--- src/rtl/echo_sched_if.sv ---
// echo_sched_if: sample, tap-config, delay-RAM and wet-output signals of echo_sched.
interface echo_sched_if #(parameter int AW = 9);
    logic                 samp_clk;
    logic signed [15:0]   in_samp;
    logic [4*AW-1:0]      tap_dly;
    logic [11:0]          tap_shift;
    logic [AW-1:0]        mem_addr;
    logic                 mem_we;
    logic [15:0]          mem_wdata;
    logic [15:0]          mem_rdata;
    logic signed [15:0]   out_samp;
    logic                 out_valid;
    logic                 busy;
    logic                 overrun;
    modport master (output samp_clk, in_samp, tap_dly, tap_shift, mem_rdata,
                    input  mem_addr, mem_we, mem_wdata, out_samp, out_valid, busy, overrun);
    modport slave  (input  samp_clk, in_samp, tap_dly, tap_shift, mem_rdata,
                    output mem_addr, mem_we, mem_wdata, out_samp, out_valid, busy, overrun);
endinterface

--- src/rtl/echo_sched.sv ---
// echo_sched: four-tap echo mixer over a single-port delay RAM.
// Define SATURATE_EN to clamp the mix to 16 bits instead of wrapping.
module echo_sched #(
    parameter int DEPTH = 512,
    parameter int AW    = 9
) (
    input  logic        clk,
    input  logic        rst,
    echo_sched_if.slave io_bus
);
    typedef enum logic [2:0] {CLEAR, IDLE, READ, DRAIN, WRITE} state_t;
    state_t             r_state;
    logic [AW-1:0]      r_cnt, r_wr_ptr, r_addr;
    logic [1:0]         r_k;
    logic               r_we, r_valid, r_overrun;
    logic [15:0]        r_wdata;
    logic signed [15:0] r_out;
    logic signed [18:0] r_acc;
    logic [4*AW-1:0]    r_dly;
    logic [11:0]        r_shift;
    logic [1:0]         w_j, w_nk;
    logic [2:0]         w_sh;
    logic signed [18:0] w_rd, w_term, w_acc_nxt;
    logic [15:0]        w_mix;
    logic [AW-1:0]      w_next_addr;
    // read data returned this cycle belongs to the tap addressed one cycle earlier
    assign w_j         = r_k - 2'd1;
    assign w_nk        = r_k + 2'd1;
    assign w_sh        = r_shift[3*w_j +: 3];
    assign w_rd        = {{3{io_bus.mem_rdata[15]}}, io_bus.mem_rdata};
    assign w_term      = (w_sh == 3'd7) ? 19'sd0 : (w_rd >>> w_sh);
    assign w_acc_nxt   = r_acc + w_term;
    assign w_next_addr = r_wr_ptr - r_dly[w_nk*AW +: AW];
`ifdef SATURATE_EN
    assign w_mix = (w_acc_nxt > 19'sd32767) ? 16'h7FFF :
                   (w_acc_nxt < -19'sd32768) ? 16'h8000 : w_acc_nxt[15:0];
`else
    assign w_mix = w_acc_nxt[15:0];
`endif
    always_ff @(posedge clk or negedge rst) begin
        if (!rst) begin
            r_state   <= CLEAR;
            r_cnt     <= '0;
            r_wr_ptr  <= '0;
            r_addr    <= '0;
            r_k       <= '0;
            r_we      <= 1'b0;
            r_valid   <= 1'b0;
            r_overrun <= 1'b0;
            r_wdata   <= '0;
            r_out     <= '0;
            r_acc     <= '0;
            r_dly     <= '0;
            r_shift   <= '0;
        end else begin
            r_valid <= 1'b0;
            if (io_bus.samp_clk && r_state != IDLE) r_overrun <= 1'b1;
            case (r_state)
                CLEAR: begin
                    if (r_we && r_addr == AW'(DEPTH-1)) begin
                        r_state <= IDLE;
                        r_we    <= 1'b0;
                    end else begin
                        r_we   <= 1'b1;
                        r_addr <= r_cnt;
                        r_cnt  <= r_cnt + 1'b1;
                    end
                end
                IDLE: if (io_bus.samp_clk) begin
                    r_dly   <= io_bus.tap_dly;
                    r_shift <= io_bus.tap_shift;
                    r_acc   <= {{3{io_bus.in_samp[15]}}, io_bus.in_samp};
                    r_addr  <= r_wr_ptr - io_bus.tap_dly[AW-1:0];
                    r_k     <= 2'd0;
                    r_state <= READ;
                end
                READ: begin
                    r_addr <= w_next_addr;
                    r_k    <= w_nk;
                    if (r_k != 2'd0) r_acc <= w_acc_nxt;
                    if (r_k == 2'd3) r_state <= DRAIN;
                end
                DRAIN: begin
                    r_acc   <= w_acc_nxt;
                    r_addr  <= r_wr_ptr;
                    r_we    <= 1'b1;
                    r_wdata <= w_mix;
                    r_state <= WRITE;
                end
                WRITE: begin
                    r_we     <= 1'b0;
                    r_out    <= r_wdata;
                    r_valid  <= 1'b1;
                    r_wr_ptr <= r_wr_ptr + 1'b1;
                    r_state  <= IDLE;
                end
                default: r_state <= IDLE;
            endcase
        end
    end
    assign io_bus.mem_addr  = r_addr;
    assign io_bus.mem_we    = r_we;
    assign io_bus.mem_wdata = r_wdata;
    assign io_bus.out_samp  = r_out;
    assign io_bus.out_valid = r_valid;
    assign io_bus.busy      = (r_state != IDLE);
    assign io_bus.overrun   = r_overrun;
endmodule

--- src/flat_wrapper.sv ---
// flat-port wrapper written by rule: the top's interface ports become plain ports
module echo_sched_flat 
#(
    parameter int DEPTH = 512,
    parameter int AW    = 9
)
  (clk, rst, io_bus_samp_clk, io_bus_in_samp, io_bus_tap_dly, io_bus_tap_shift, io_bus_mem_rdata, io_bus_mem_addr, io_bus_mem_we, io_bus_mem_wdata, io_bus_out_samp, io_bus_out_valid, io_bus_busy, io_bus_overrun);
  echo_sched_if #(.AW(AW)) io_bus_i ();
  input  logic clk;
  input  logic rst;
  input wire logic [$bits(io_bus_i.samp_clk)-1:0] io_bus_samp_clk;
  input wire logic [$bits(io_bus_i.in_samp)-1:0] io_bus_in_samp;
  input wire logic [$bits(io_bus_i.tap_dly)-1:0] io_bus_tap_dly;
  input wire logic [$bits(io_bus_i.tap_shift)-1:0] io_bus_tap_shift;
  input wire logic [$bits(io_bus_i.mem_rdata)-1:0] io_bus_mem_rdata;
  output wire logic [$bits(io_bus_i.mem_addr)-1:0] io_bus_mem_addr;
  output wire logic [$bits(io_bus_i.mem_we)-1:0] io_bus_mem_we;
  output wire logic [$bits(io_bus_i.mem_wdata)-1:0] io_bus_mem_wdata;
  output wire logic [$bits(io_bus_i.out_samp)-1:0] io_bus_out_samp;
  output wire logic [$bits(io_bus_i.out_valid)-1:0] io_bus_out_valid;
  output wire logic [$bits(io_bus_i.busy)-1:0] io_bus_busy;
  output wire logic [$bits(io_bus_i.overrun)-1:0] io_bus_overrun;
  assign io_bus_i.samp_clk = io_bus_samp_clk;
  assign io_bus_i.in_samp = io_bus_in_samp;
  assign io_bus_i.tap_dly = io_bus_tap_dly;
  assign io_bus_i.tap_shift = io_bus_tap_shift;
  assign io_bus_i.mem_rdata = io_bus_mem_rdata;
  assign io_bus_mem_addr = io_bus_i.mem_addr;
  assign io_bus_mem_we = io_bus_i.mem_we;
  assign io_bus_mem_wdata = io_bus_i.mem_wdata;
  assign io_bus_out_samp = io_bus_i.out_samp;
  assign io_bus_out_valid = io_bus_i.out_valid;
  assign io_bus_busy = io_bus_i.busy;
  assign io_bus_overrun = io_bus_i.overrun;
  echo_sched #(.DEPTH(DEPTH), .AW(AW)) u_core (.clk(clk), .rst(rst), .io_bus(io_bus_i));
endmodule
--- config.mk ---
export PLATFORM = asap7
export DESIGN_NAME = echo_sched_flat
export DESIGN_NICKNAME = d
export VERILOG_FILES = /design/src/rtl/echo_sched_if.sv /design/src/rtl/echo_sched.sv /design/src/flat_wrapper.sv
export SDC_FILE = /design/constraint.sdc
export NUM_CORES = 1
export LEC_CHECK = 0
export ABC_CLOCK_PERIOD_IN_PS = 1750
export BUFFER_PORTS_ARGS = -buffer_cell BUFx2_ASAP7_75t_R
export CAP_MARGIN = 20
export CORE_MARGIN = 2
export CORE_UTILIZATION = 51
export CORNER = WC
export CTS_CLUSTER_SIZE = 14
export DETAILED_ROUTE_END_ITERATION = 16
export GPL_ROUTABILITY_DRIVEN = 0
export PLACE_DENSITY = 0.73
export SETUP_SLACK_MARGIN = 20.0
export SYNTH_ARGS = -nofsm -noshare
export SYNTH_HDL_FRONTEND = slang
export SYNTH_SLANG_ARGS = --single-unit
--- constraint.sdc ---
# times in ps, capacitances in fF
create_clock -name clk -period 1750 [get_ports clk]
set_input_delay 175 -clock clk [delete_from_list [all_inputs] [get_ports clk]]
set_output_delay 175 -clock clk [all_outputs]
set_load 2 [all_outputs]
--- asap7_excerpts/config.mk ---
# Some lines of asap7/config.mk
# A value set with ?= is a default, which the design's own settings replace.
export DONT_USE_CELLS          = *x1p*_ASAP7* *xp*_ASAP7*
export DONT_USE_CELLS          += SDF* ICG*
export MIN_ROUTING_LAYER       ?= M2
export MIN_CLK_ROUTING_LAYER   ?= M4
export MAX_ROUTING_LAYER       ?= M7
--- asap7_excerpts/tech.lef ---
# Some lines of asap7/lef/asap7_tech_1x_201209.lef
LAYER M2
  TYPE ROUTING ;
  DIRECTION HORIZONTAL ;
  WIDTH 0.018 ;
  PITCH 0.045 0.036 ;
END M2
LAYER M3
  TYPE ROUTING ;
  DIRECTION VERTICAL ;
  PITCH 0.036 ;
  WIDTH 0.018 ;
END M3
LAYER M4
  TYPE ROUTING ;
  DIRECTION HORIZONTAL ;
  PITCH 0.048 ;
  WIDTH 0.024 ;
END M4
LAYER M5
  TYPE ROUTING ;
  DIRECTION VERTICAL ;
  PITCH 0.048 ;
  WIDTH 0.024 ;
END M5
LAYER M6
  TYPE ROUTING ;
  DIRECTION HORIZONTAL ;
  PITCH 0.064 ;
  WIDTH 0.032 ;
END M6
LAYER M7
  TYPE ROUTING ;
  DIRECTION VERTICAL ;
  PITCH 0.064 ;
  WIDTH 0.032 ;
  TYPE ROUTING ;
  DIRECTION VERTICAL ;
END M7
# Some lines of asap7/lef/asap7sc7p5t_28_R_1x_220121a.lef
SITE asap7sc7p5t
  CLASS CORE ;
  SIZE 0.054 BY 0.270 ;
END asap7sc7p5t
--- asap7_excerpts/setRC.tcl ---
# Some lines of asap7/setRC.tcl
# kohm/um and fF/um, for estimates until the routed wires are extracted.
set_layer_rc -layer M2 -resistance 4.62311E-02 -capacitance 1.84542E-01
set_layer_rc -layer M3 -resistance 3.63251E-02 -capacitance 1.53955E-01
set_layer_rc -layer M4 -resistance 2.03083E-02 -capacitance 1.89434E-01
set_layer_rc -layer M5 -resistance 1.93005E-02 -capacitance 1.71593E-01
set_layer_rc -layer M6 -resistance 1.18619E-02 -capacitance 1.76146E-01
set_layer_rc -layer M7 -resistance 1.25311E-02 -capacitance 1.47030E-01
set_wire_rc -signal -resistance 3.23151E-02 -capacitance 1.73323E-01
set_wire_rc -clock -resistance 5.13971E-02 -capacitance 1.44549E-01
--- asap7_excerpts/cells.lib ---
/* An excerpt, not the whole library; the values are those that the flow read. It holds, for a
   selection of cell families, the type with the most total area after synthesis of run 1. Some
   cells of the worst setup path after synthesis of run 1 are included. Delay tables are given for
   some arcs of that path. Where several tables fit an arc's edges, the slowest sets its delay;
   tables that set no delay on this path are left out. All files have the units and conditions of
   the first. Other cells, attributes and tables are omitted. */
/* asap7/lib/NLDM/asap7sc7p5t_AO_RVT_SS_nldm_211120.lib.gz */
library (asap7sc7p5t_AO_RVT_SS_nldm_211120) {
  delay_model : table_lookup;
  capacitive_load_unit (1,ff);
  leakage_power_unit : "1pW";
  time_unit : "1ps";
  voltage_unit : "1V";
  nom_temperature : 100;
  nom_voltage : 0.63;
  operating_conditions (PVT_0P63V_100C) {
    process : 1;
    temperature : 100;
    voltage : 0.63;
  }
  cell (AO21x1_ASAP7_75t_R) {
    area : 0.08748;
    leakage_power () {
      value : 1595.57;
    }
    pin (Y) {
      direction : output;
      function : "(A1 * A2) + (B)";
    }
    pin (A1) {
      direction : input;
      capacitance : 0.514506;
    }
    pin (A2) {
      direction : input;
      capacitance : 0.528252;
    }
    pin (B) {
      direction : input;
      capacitance : 0.529141;
    }
  }
}
/* asap7/lib/NLDM/asap7sc7p5t_OA_RVT_SS_nldm_211120.lib.gz */
library (asap7sc7p5t_OA_RVT_SS_nldm_211120) {
  lu_table_template (delay_template_7x7_x1) {
    variable_1 : input_net_transition;
    variable_2 : total_output_net_capacitance;
  }
  cell (OA21x2_ASAP7_75t_R) {
    area : 0.10206;
    leakage_power () {
      value : 2495.68;
    }
    pin (Y) {
      direction : output;
      function : "(A1 * B) + (A2 * B)";
    }
    pin (A1) {
      direction : input;
      capacitance : 0.513005;
    }
    pin (A2) {
      direction : input;
      capacitance : 0.542924;
    }
    pin (B) {
      direction : input;
      capacitance : 0.531608;
    }
  }
  cell (OA222x2_ASAP7_75t_R) {
    area : 0.17496;
    pin (Y) {
      direction : output;
      function : "(A1 * B1 * C1) + (A1 * B1 * C2) + (A1 * B2 * C1) + (A1 * B2 * C2) + (A2 * B1 * C1) + (A2 * B1 * C2) + (A2 * B2 * C1) + (A2 * B2 * C2)";
      timing () {
        related_pin : "C1";
        timing_sense : positive_unate;
        timing_type : combinational;
        when : "(!A1 * A2 * !B1 * B2 * !C2)";
        cell_fall (delay_template_7x7_x1) {
          index_1 ("5, 10, 20, 40, 80, 160, 320");
          index_2 ("1.44, 2.88, 5.76, 11.52, 23.04, 46.08, 92.16");
          values ( \
            "48.1709, 54.4389, 64.3315, 80.6705, 110.001, 166.35, 278.214", \
            "49.5246, 55.7793, 65.666, 82.0355, 111.349, 167.718, 279.558", \
            "52.3633, 58.6233, 68.4968, 84.869, 114.186, 170.558, 282.411", \
            "58.5269, 64.7731, 74.6422, 91.0179, 120.344, 176.727, 288.576", \
            "70.8736, 77.1934, 87.1087, 103.465, 132.803, 189.202, 301.11", \
            "89.4089, 96.2091, 106.604, 123.419, 153.079, 209.551, 321.377", \
            "113.601, 121.096, 132.388, 149.976, 180.137, 236.556, 348.547" \
          );
        }
      }
    }
    pin (A1) {
      direction : input;
      capacitance : 0.547698;
    }
    pin (A2) {
      direction : input;
      capacitance : 0.503609;
    }
    pin (B1) {
      direction : input;
      capacitance : 0.502966;
    }
    pin (B2) {
      direction : input;
      capacitance : 0.459645;
    }
    pin (C1) {
      direction : input;
      capacitance : 0.506426;
    }
    pin (C2) {
      direction : input;
      capacitance : 0.476348;
    }
  }
}
/* asap7/lib/NLDM/asap7sc7p5t_SEQ_RVT_SS_nldm_220123.lib */
library (asap7sc7p5t_SEQ_RVT_SS_nldm_220123) {
  lu_table_template (delay_template_7x7) {
    variable_1 : input_net_transition;
    variable_2 : total_output_net_capacitance;
  }
  cell (DFFASRHQNx1_ASAP7_75t_R) {
    area : 0.37908;
    leakage_power () {
      value : 4004.39;
    }
    pin (QN) {
      direction : output;
      function : "IQN";
      timing () {
        related_pin : "CLK";
        timing_sense : non_unate;
        timing_type : rising_edge;
        cell_fall (delay_template_7x7) {
          index_1 ("5, 10, 20, 40, 80, 160, 320");
          index_2 ("0.72, 1.44, 2.88, 5.76, 11.52, 23.04, 46.08");
          values ( \
            "80.3453, 89.6984, 103.894, 124.444, 157.11, 215.258, 327.35", \
            "82.1774, 91.5516, 105.75, 126.286, 158.988, 217.08, 329.112", \
            "85.879, 95.2297, 109.433, 129.978, 162.66, 220.817, 332.963", \
            "92.7843, 102.134, 116.347, 136.878, 169.595, 227.733, 339.94", \
            "103.8, 113.186, 127.4, 147.952, 180.674, 238.76, 350.848", \
            "119.48, 128.851, 143.06, 163.615, 196.357, 254.443, 366.515", \
            "141.763, 151.05, 165.217, 185.76, 218.484, 276.574, 388.898" \
          );
        }
      }
    }
    pin (CLK) {
      direction : input;
      capacitance : 0.433982;
    }
    pin (D) {
      direction : input;
      capacitance : 0.527811;
    }
    pin (RESETN) {
      direction : input;
      capacitance : 0.704025;
    }
    pin (SETN) {
      direction : input;
      capacitance : 1.02641;
    }
    ff (IQN,IQNN) {
      clear : "!SETN";
      clocked_on : "CLK";
      next_state : "!D";
      preset : "!RESETN";
    }
  }
}
# == Yosys cells after proc, flatten, opt, wreduce, memory -nomap -nowiden ==
# Cells that the tools add are included.
# word_totals
elab_cells,69
in_bits,83
output_inout_bits,45
ff_bits,134
# classes
reduce_logical,14
bitwise,1
add_sub_neg,7
shift,3
n_mul,2
mux,16
eq_ne,13
# ops
cell,n
$mux W19,3
$pmux W19 S3,1
$pmux W9 S4,1
$shiftx A36 B7 Y9,1
$add A19 B19 Y19,1
$sshr A16 B3 Y19,1
$add A9 B1 Y9 const B,2
$mux W9,2
$sub A9 B9 Y9,2
$pmux W3 S4,1
$shiftx A12 B5 Y3,1
$eq A9 B9 Y1 const B,1
$mux W3,3
$reduce_and A3 Y1,3
$eq A3 B2 Y1 const B,2
$eq A3 B3 Y1 const B,2
$mul A2 B4 Y6 const B,1
$ne A2 B1 Y1 const B,3
$reduce_and A2 Y1,3
$reduce_bool A3 Y1,2
$mul A2 B2 Y4 const A,1
$ne A2 B2 Y1 const B,2
$pmux W2 S2,1
$reduce_bool A2 Y1,2
12 further kinds,14

# == Logic depth before layout (Yosys ltp) ==
# Gate-level depths: netlist of run 1.
# depth
word_depth,8
ltp_mapped,20
mapped_depth_nobuf,17

# == Worst setup path after synthesis of run 1 ==
# No wires, ideal clock.
# synth_path
path_kind,register to register
from,reg u_core.r_k[1]
to,"reg u_core.r_addr[7], in the netlist u_core.io_bus.mem_addr[7]"
stages_incl_launch_ff,21
arrival_ps,893.1
synth_period_minus_slack_ps,927.3
path_buffers,4
t_required_ps,1715.8
setup_ps,34.2
path_slack_ps,822.7
cell_sequence,DFFASRHQNx1 > BUFx6f > BUFx2 > BUFx2 > BUFx2 > OA211x2 > OA21x2 > AO21x1 > AND2x2 > FAx1 > INVx1 > FAx1 > INVx1 > MAJx2 > MAJx2 > MAJx2 > MAJx2 > XNOR2x2 > OA222x2 > NAND2x1 > OA21x2
# synth_via
elab_chain_len,5
# synth_lines
element,line_no,source
from (decl),echo_sched.sv:14,logic [1:0] r_k;
from (signal assigned),echo_sched.sv:79,r_k <= w_nk;
$add A2 B1 Y2,echo_sched.sv:28,assign w_nk = r_k + 2'd1;
$mul A2 B4 Y6,echo_sched.sv:33,assign w_next_addr = r_wr_ptr - r_dly[w_nk*AW +: AW];
$shiftx A36 B7 Y9,echo_sched.sv:33,
$sub A9 B9 Y9,echo_sched.sv:33,
$pmux W9 S4,echo_sched.sv:58,case (r_state)
to (signal assigned),echo_sched.sv:65,r_addr <= r_cnt;
to (signal assigned),echo_sched.sv:73,r_addr <= r_wr_ptr - io_bus.tap_dly[AW-1:0];
to (signal assigned),echo_sched.sv:78,r_addr <= w_next_addr;
to (decl),echo_sched.sv:13,"logic [AW-1:0] r_cnt, r_wr_ptr, r_addr;"
# Every way passes these cells.
# A chain may end at the register's enable or synchronous reset.

# == Worst setup path in the final report of run 1 ==
# layout_path
from,reg u_core.r_k[0]
to,"reg u_core.r_wdata[14], in the netlist u_core.io_bus.mem_wdata[14]"
# layout_via
elab_chain_len,6
elab_cells_between_ends,7
cone_classes,add/sub (2); mul (1); eq/ne (1); shift (2); mux (1)
# layout_lines
element,line_no,source
$sub A2 B1 Y2 *,echo_sched.sv:27,assign w_j = r_k - 2'd1;
$mul A2 B2 Y4 *,echo_sched.sv:29,assign w_sh = r_shift[3*w_j +: 3];
$shiftx A12 B5 Y3 *,echo_sched.sv:29,
$sshr A16 B3 Y19 or $eq A3 B3 Y1 (tied branches),echo_sched.sv:31,assign w_term = (w_sh == 3'd7) ? 19'sd0 : (w_rd >>> w_sh);
$mux W19 *,echo_sched.sv:31,
$add A19 B19 Y19 *,echo_sched.sv:32,assign w_acc_nxt = r_acc + w_term;
to (signal assigned),echo_sched.sv:87,r_wdata <= w_mix;
to (decl),echo_sched.sv:16,logic [15:0] r_wdata;
# Mark *: on every way between the ends. The rest lies on a longest branch, timed or not.

# == Use of the excerpt's cells after synthesis of run 1 ==
# synth_cell_usage
cell_type,n,total_area_um2
DFFASRHQNx1,131,49.659
AO21x1,97,8.486
OA21x2,73,7.450
OA222x2,5,0.875
types not in the excerpt (39),594,58.539
all cells,900,125.009

# == Cell delays on the worst setup path before layout of run 1 ==
# No wires, ideal clock.
# synth_path_start
path_kind,register to register
launch_clock_arrival_ps,0.0
# synth_path_arcs
cell_type,arc,edge_in_out,input_slew_ps,fanout,output_load_fF,cell_delay_ps,out_arrival_ps
DFFASRHQNx1,CLK->QN,rise->fall,0.0,3,2.10,94.3,94.3
BUFx6f,A->Y,fall->fall,51.8,10,6.75,43.2,137.5
BUFx2,A->Y,fall->fall,19.9,10,5.59,45.0,182.5
BUFx2,A->Y,fall->fall,34.7,10,6.84,53.3,235.8
BUFx2,A->Y,fall->fall,40.8,10,5.37,51.7,287.5
OA211x2,A1->Y,fall->fall,34.0,1,0.54,51.7,339.2
OA21x2,A2->Y,fall->fall,19.9,1,0.53,36.9,376.1
AO21x1,B->Y,fall->fall,13.4,2,1.38,37.6,413.7
AND2x2,B->Y,fall->fall,21.7,1,1.40,34.2,447.8
FAx1,CI->CON,fall->rise,16.9,1,0.58,29.3,477.1
INVx1,A->Y,rise->fall,60.8,2,2.44,35.1,512.3
FAx1,CI->CON,fall->rise,38.1,2,1.36,46.0,558.2
INVx1,A->Y,rise->fall,79.0,1,0.56,22.3,580.5
MAJx2,A->Y,fall->fall,23.8,1,0.88,42.3,622.8
MAJx2,C->Y,fall->fall,17.8,2,1.78,46.2,669.1
MAJx2,C->Y,fall->fall,20.9,1,0.88,43.7,712.8
MAJx2,C->Y,fall->fall,17.9,1,0.90,42.9,755.7
XNOR2x2,A->Y,fall->fall,16.5,1,0.50,40.1,795.7
OA222x2,C1->Y,fall->fall,14.2,1,0.92,48.5,844.2
NAND2x1,B->Y,fall->rise,19.0,1,0.53,15.9,860.2
OA21x2,B->Y,rise->rise,25.3,1,0.53,32.9,893.1
# synth_path_end
arrival_ps,893.1
t_required_ps,1715.8
path_slack_ps,822.7

==> metrics.txt, run 1 <==
warnings from Yosys 1; final WL 2820 um; FP Rows 57; post-CTS sizing 0; RR Endpoint u_core.io_bus.mem_wdata[14]$_DFFE_PN0P_; DRT Pass-1 Iters 4; first-pass GRT wire length 4400 um; Least-Margin Pin Slew 236 ps; IO Pins 128; mean post-synth cell area 0.139 um2; CTS tree done; most frequent CP cell AO21x1; total die area 386 um2; reg2reg start u_core.r_k[0]$_DFFE_PN0P_; Hold Violations, Final 0; crit start category flop; max cap viols 0; HP Class in2async; H-Tree Depth 4; Tcrit/Tclk final 61.9%; fin. max-slew vios 0; dpl hpwl 2150 um; crit path from u_core.r_k[0]$_DFFE_PN0P_; Mapped Cells 900; Worst EP required 1843 ps; register area share after synthesis 39.7%; gr usage total 8.72%; number of global-route vias before repair 8,327; core area 239 um2; Unique masters post-synth 43; Worst path max stage delay 136 ps; maximum clock rate 0.923 GHz; status completed; Post-synth ARST share 100%; CP Class reg2reg; n_diodes 0; DIE WIDTH 19.7 um; ANT nets after route 0; delay-heaviest family, CP compound AO/OA/AOI/OAI gates; Final min period 1084 ps; port bufs 127; crit path max fanout 32; WL/cell 2.24 um; DRC viols 0; CTS max path bufs 2; setup violators final 0; via-per-instance ratio 7.39; Setup TNS 0 ps; grt ovf 0; Root Driver BUFx4; pin count of the biggest net entering global routing 68; vias 9,301; Main synth FF type DFFASRHQNx1; synthesis-to-layout area growth 16.4%; share of layout cells above drive strength 1 38.0%; crit path cell chain BUFx2, INVx1, OA211x2, OA21x2, OR3x1, AO32x1, INVx1, FAx1, OA211x2, OA33x2, AO21x1, AO221x1, AO21x1, XOR2x2, AO21x1; Worst-Skew Late Latency 126 ps; Filler Cell Count 1,287; Worst-path clk slew 23 ps; Inserted Clock Buffers 17; Crit-path slowest cell OA211x2; slew margin rel. 26.3%; clk_skew 8.87 ps; Setup crit end kind flop; worst path bufs/invs 3; synthesized flop and latch total 131; Initial DRC Count 340; Die Ht 19.7 um; Post-CTS Hold Fix Bufs 0; NumNets Final 1,217; initial core utilization 52.2%; Mapped Area 125 um2; R2R depth 15; reg2reg setup slack 666 ps; clock sink count 131; Worst EP arrival 1176 ps; Post-CTS Setup Bufs 0; RSZ-0062 raised after global routing false
==> synthesized netlist by cell type, types with 2 or more instances <==
library cell  instances  area [um2]
AO31x2                2       0.467
OR3x1                53        4.64
NAND3x1               4       0.642
OAI22x1               4       0.583
AND2x2               47        4.11
FAx1                  3       0.612
XNOR2x2              32        5.13
OA31x2                2       0.437
OR2x2                 9       0.787
OR4x1                 6       0.612
AO22x1                8        1.05
AND4x1                4       0.408
BUFx2                49        3.57
AO221x1               6       0.875
AO21x1               97        8.49
OA211x2              36        4.20
AOI22x1               2       0.292
BUFx6f                3       0.437
MAJx2                18        2.36
DFFASRHQNx1         131        49.7
AO32x1               13        1.52
NOR2x1               32        2.80
OA22x2                8        1.17
AO211x2               9        2.10
OA21x2               73        7.45
INVx1                96        4.20
NAND2x1              56        4.90
AND3x1               47        4.11
AOI211x1              4       0.700
OA222x2               5       0.875
AO33x2                4       0.583
XOR2x2               20        3.21
OAI21x1               7       0.816
==> sequential cells by signal (all words and copies together) (netlist names), 2 cells and up <==
signal,cells
u_core.io_bus.mem_addr,9
u_core.io_bus.mem_wdata,16
u_core.io_bus.out_samp,16
u_core.r_acc,16
u_core.r_cnt,9
u_core.r_dly,36
u_core.r_k,2
u_core.r_shift,12
u_core.r_state,3
u_core.r_wr_ptr,9
==> routing by layer <==
| layer | up-vias | GRT usage (%) | routed length, um |
|---|---|---|---|
| M7 | - | 0 | 0 |
| M6 | 0 | 0 | 0 |
| M5 | 0 | 1.80 | 67 |
| M4 | 72 | 3.07 | 334 |
| M3 | 619 | 17.0 | 1340 |
| M2 | 5151 | 20.8 | 1080 |
| M1 | 3459 | - | - |
==> stage by stage <==
stage	instance area [um2]	setup slack (ps)	hold WS, ps	util (%)	cells
2_1_floorplan	131	823	85.3	-	1030
3_3_place_gp	140	686	95.3	58.4	1226
3_5_place_dp	140	678	95.4	58.4	1226
4_1_cts	146	672	75.3	60.8	1258
5_1_grt	146	631	70.2	60.8	1258
6_report	146	666	72.2	60.8	1258
==> layout make-up <==
type | count | area, um2 | area share [%]
Clock buffer | 20 | 3.95 | 2.71
Clock inverter | 12 | 1.76 | 1.21
Inverter | 97 | 4.27 | 2.93
Multi-Input combinational cell | 618 | 66.9 | 46.0
Sequential cell | 131 | 49.7 | 34.1
Tap cell | 114 | 3.32 | 2.28
Tie cell | 131 | 5.73 | 3.94
Timing Repair Buffer | 135 | 9.93 | 6.82
==> worst max path at each step <==
| stage | end | slack [ps] | cells after the start |
|---|---|---|---|
| global route | u_core.io_bus.mem_wdata[14]$_DFFE_PN0P_ | 631 | 15 |
| global placement | u_core.io_bus.mem_wdata[14]$_DFFE_PN0P_ | 686 | 15 |
| finish | u_core.io_bus.mem_wdata[14]$_DFFE_PN0P_ | 666 | 15 |
| floorplan | u_core.io_bus.mem_addr[7]$_DFFE_PN0P_ | 823 | 20 |
| CTS | u_core.io_bus.mem_wdata[14]$_DFFE_PN0P_ | 672 | 15 |
| detailed placement | u_core.io_bus.mem_wdata[14]$_DFFE_PN0P_ | 678 | 15 |
==> kinds of logic (layout without fill, tap and decap cells) <==
family          after synthesis  in the layout  share of synthesized area [%]
flops                       131            131                           39.7
other cells                   1            131                         0.0350
fa+ha+maj                    21             21                           2.38
compound gates              283            283                           25.6
xor+xnor                     53             53                           6.81
simple gates                261            261                           18.7
buf+inv                     150            264                           6.69
==> layout by cell type, fill, tap and decap left out, types with 3 or more instances in the layout <==
| cell | count |
|---|---|
| BUFx2 | 133 |
| DFFASRHQNx1 | 131 |
| TIEHIx1 | 131 |
| AO21x1 | 97 |
| INVx1 | 96 |
| OA21x2 | 73 |
| NAND2x1 | 56 |
| OR3x1 | 53 |
| AND2x2 | 47 |
| AND3x1 | 47 |
| OA211x2 | 36 |
| NOR2x1 | 32 |
| XNOR2x2 | 32 |
| XOR2x2 | 20 |
| MAJx2 | 18 |
| BUFx10 | 18 |
| AO32x1 | 13 |
| AO211x2 | 9 |
| OR2x2 | 9 |
| AO22x1 | 8 |
| OA22x2 | 8 |
| OAI21x1 | 7 |
| AO221x1 | 6 |
| OR4x1 | 6 |
| INVx3 | 5 |
| OA222x2 | 5 |
| AO33x2 | 4 |
| AOI211x1 | 4 |
| AND4x1 | 4 |
| OAI22x1 | 4 |
| NAND3x1 | 4 |
| FAx1 | 3 |
| INVx5 | 3 |
Power of run 1 is not shown: default switching activity piles up to over one toggle a cycle in this logic, so the estimate is an artifact.
==> inputs of run 2 (changes only) <==
--- a/config.mk
+++ b/config.mk
@@ -5,7 +5,7 @@
 export SDC_FILE = /design/constraint.sdc
 export NUM_CORES = 1
 export LEC_CHECK = 0
-export ABC_CLOCK_PERIOD_IN_PS = 1750
+export ABC_CLOCK_PERIOD_IN_PS = 970
 export BUFFER_PORTS_ARGS = -buffer_cell BUFx2_ASAP7_75t_R
 export CAP_MARGIN = 20
 export CORE_MARGIN = 2
@@ -14,7 +14,7 @@
 export CTS_CLUSTER_SIZE = 14
 export DETAILED_ROUTE_END_ITERATION = 16
 export GPL_ROUTABILITY_DRIVEN = 0
-export PLACE_DENSITY = 0.73
+export PLACE_DENSITY = 0.76
 export SETUP_SLACK_MARGIN = 20.0
 export SYNTH_ARGS = -nofsm -noshare
 export SYNTH_HDL_FRONTEND = slang
==> constraint.sdc (replaced) <==
# times in ps, capacitances in fF
create_clock -name clk -period 970 [get_ports clk]
set_input_delay 97 -clock clk [delete_from_list [all_inputs] [get_ports clk]]
set_output_delay 97 -clock clk [all_outputs]
set_load 2 [all_outputs]
==> metrics.txt, run 2 (synthesis results as in run 1) <==
status completed; CTS tree done; Hold Violations, Final 0; NumNets Final 1,251; HP Class in2async; M3 WL 1330 um; synthesis-to-layout area growth 17.9%; clock sink count 131; WL/cell 2.18 um; Final min period 896 ps; gr usage total 8.56%; IO Pins 128; commonest non-fill, non-tap cell in the layout BUFx2; Least-Margin Pin Slew 248 ps; number of flip-flops in the largest register 36; Worst EP required 1059 ps; CP Class reg2reg; clk_skew 10.2 ps; max cap viols 0; total die area 386 um2; Placed Area 140 um2; number of global-route vias before repair 8,250; crit path max fanout 31; via-per-instance ratio 7.31; slew margin rel. 22.6%; FP Rows 57; DRC viols 0; Worst EP arrival 985 ps; most frequent cells in the layout BUFx2 (165), DFFASRHQNx1 (131), TIEHIx1 (131); Root Driver BUFx4; ANT nets after route 0; initial core utilization 52.2%; Worst-Skew Late Latency 125 ps; n_diodes 0; Tcrit/Tclk final 92.4%; M4 WL 357 um; Die Ht 19.7 um; crit start category flop; Setup crit end kind flop; first-pass GRT wire length 4310 um; largest register by flop count u_core.r_dly; vias 9,426; DRT Pass-1 Iters 4; H-Tree Depth 4; RSZ-0062 raised after global routing false; dpl hpwl 2150 um; M2 WL 1050 um; Setup TNS 0 ps; DIE WIDTH 19.7 um; fin. max-slew vios 0; pin count of the biggest net entering global routing 67; final WL 2820 um; Worst-path clk slew 23 ps; setup violators final 0; Inserted Clock Buffers 17; reg2reg setup slack 74 ps; maximum clock rate 1.12 GHz; Initial DRC Count 268; CTS max path bufs 2; cell area after layout 147 um2; grt ovf 0; share of layout cells above drive strength 1 39.7%; core area 239 um2; port bufs 127
## run 2: changes by cell type in the layout (fill, tap and decap cells not counted), sizes merged
| cell | change |
|---|---|
| BUF | +37 |
| CKINVDC | -3 |
| INV | -2 |
## run 2: worst max-delay path, cell delays in order (launching register included)
cell,delay (ps)
DFFASRHQNx1,101
BUFx6f,56
OA211x2,100
OA21x2,51
OR3x1,51
AO32x1,59
INVx1,29
FAx1,45
OA211x2,61
OA33x2,64
AO21x1,45
AO221x1,61
AO21x1,50
XOR2x2,55
AO21x1,27
## run 2: area by class of cell
type,instances,area (um2)
Inverter,97,4.27
Timing Repair Buffer,169,12.6
Fill cell,1263,92.0
Clock buffer,23,4.27
Tie cell,131,5.73
Tap cell,114,3.32
Sequential cell,131,49.7
Multi-Input combinational cell,618,66.9
Clock inverter,7,0.583
## run 2: path summary, 6_finish.rpt
check                                                       from                                       to  cells past startpoint
setup / recovery                       u_core.r_k[0]$_DFFE_PN0P_  u_core.io_bus.mem_wdata[14]$_DFFE_PN0P_                     14
hold / removal                                               rst             u_core.r_dly[16]$_DFFE_PN0P_                      1
max in group asynchronous                                    rst              u_core.r_acc[4]$_DFFE_PN0P_                      2
min in group clk                               io_bus_tap_dly[9]              u_core.r_dly[9]$_DFFE_PN0P_                      2
hold reg to reg            u_core.io_bus.mem_addr[0]$_DFFE_PN0P_    u_core.io_bus.mem_addr[0]$_DFFE_PN0P_                      1
setup reg to reg                       u_core.r_k[0]$_DFFE_PN0P_  u_core.io_bus.mem_wdata[14]$_DFFE_PN0P_                     14
## run 2: metrics by stage
step / util [%] / hold slack, ps / worst slack (ps) / cells
after floorplan: - / 68.8 / 42.7 / 1030
after global placement: 58.6 / 96.0 / 52.3 / 1231
after detailed placement: 58.6 / 96.3 / 42.9 / 1231
after CTS: 60.7 / 0.0859 / 36.3 / 1261
after global routing: 61.6 / 0.684 / 45.7 / 1290
final: 61.6 / 2.91 / 73.9 / 1290
## run 2: layer usage
layer	global-route usage, %	part of all wire (%)
M7	0	0
M3	16.5	47
M6	0	0
M4	3.10	13
M2	20.5	37
M5	1.82	2.7
## run 2: what timing repair did
item / in CTS / in global routing
endpoints found under the hold margin: 0 / 27
resized for setup: 0 / 0
hold buffers: 0 / 27
setup endpoints to repair: 0 / 3
setup buffers: 0 / 2
Power of run 2 is left out for the same reason.
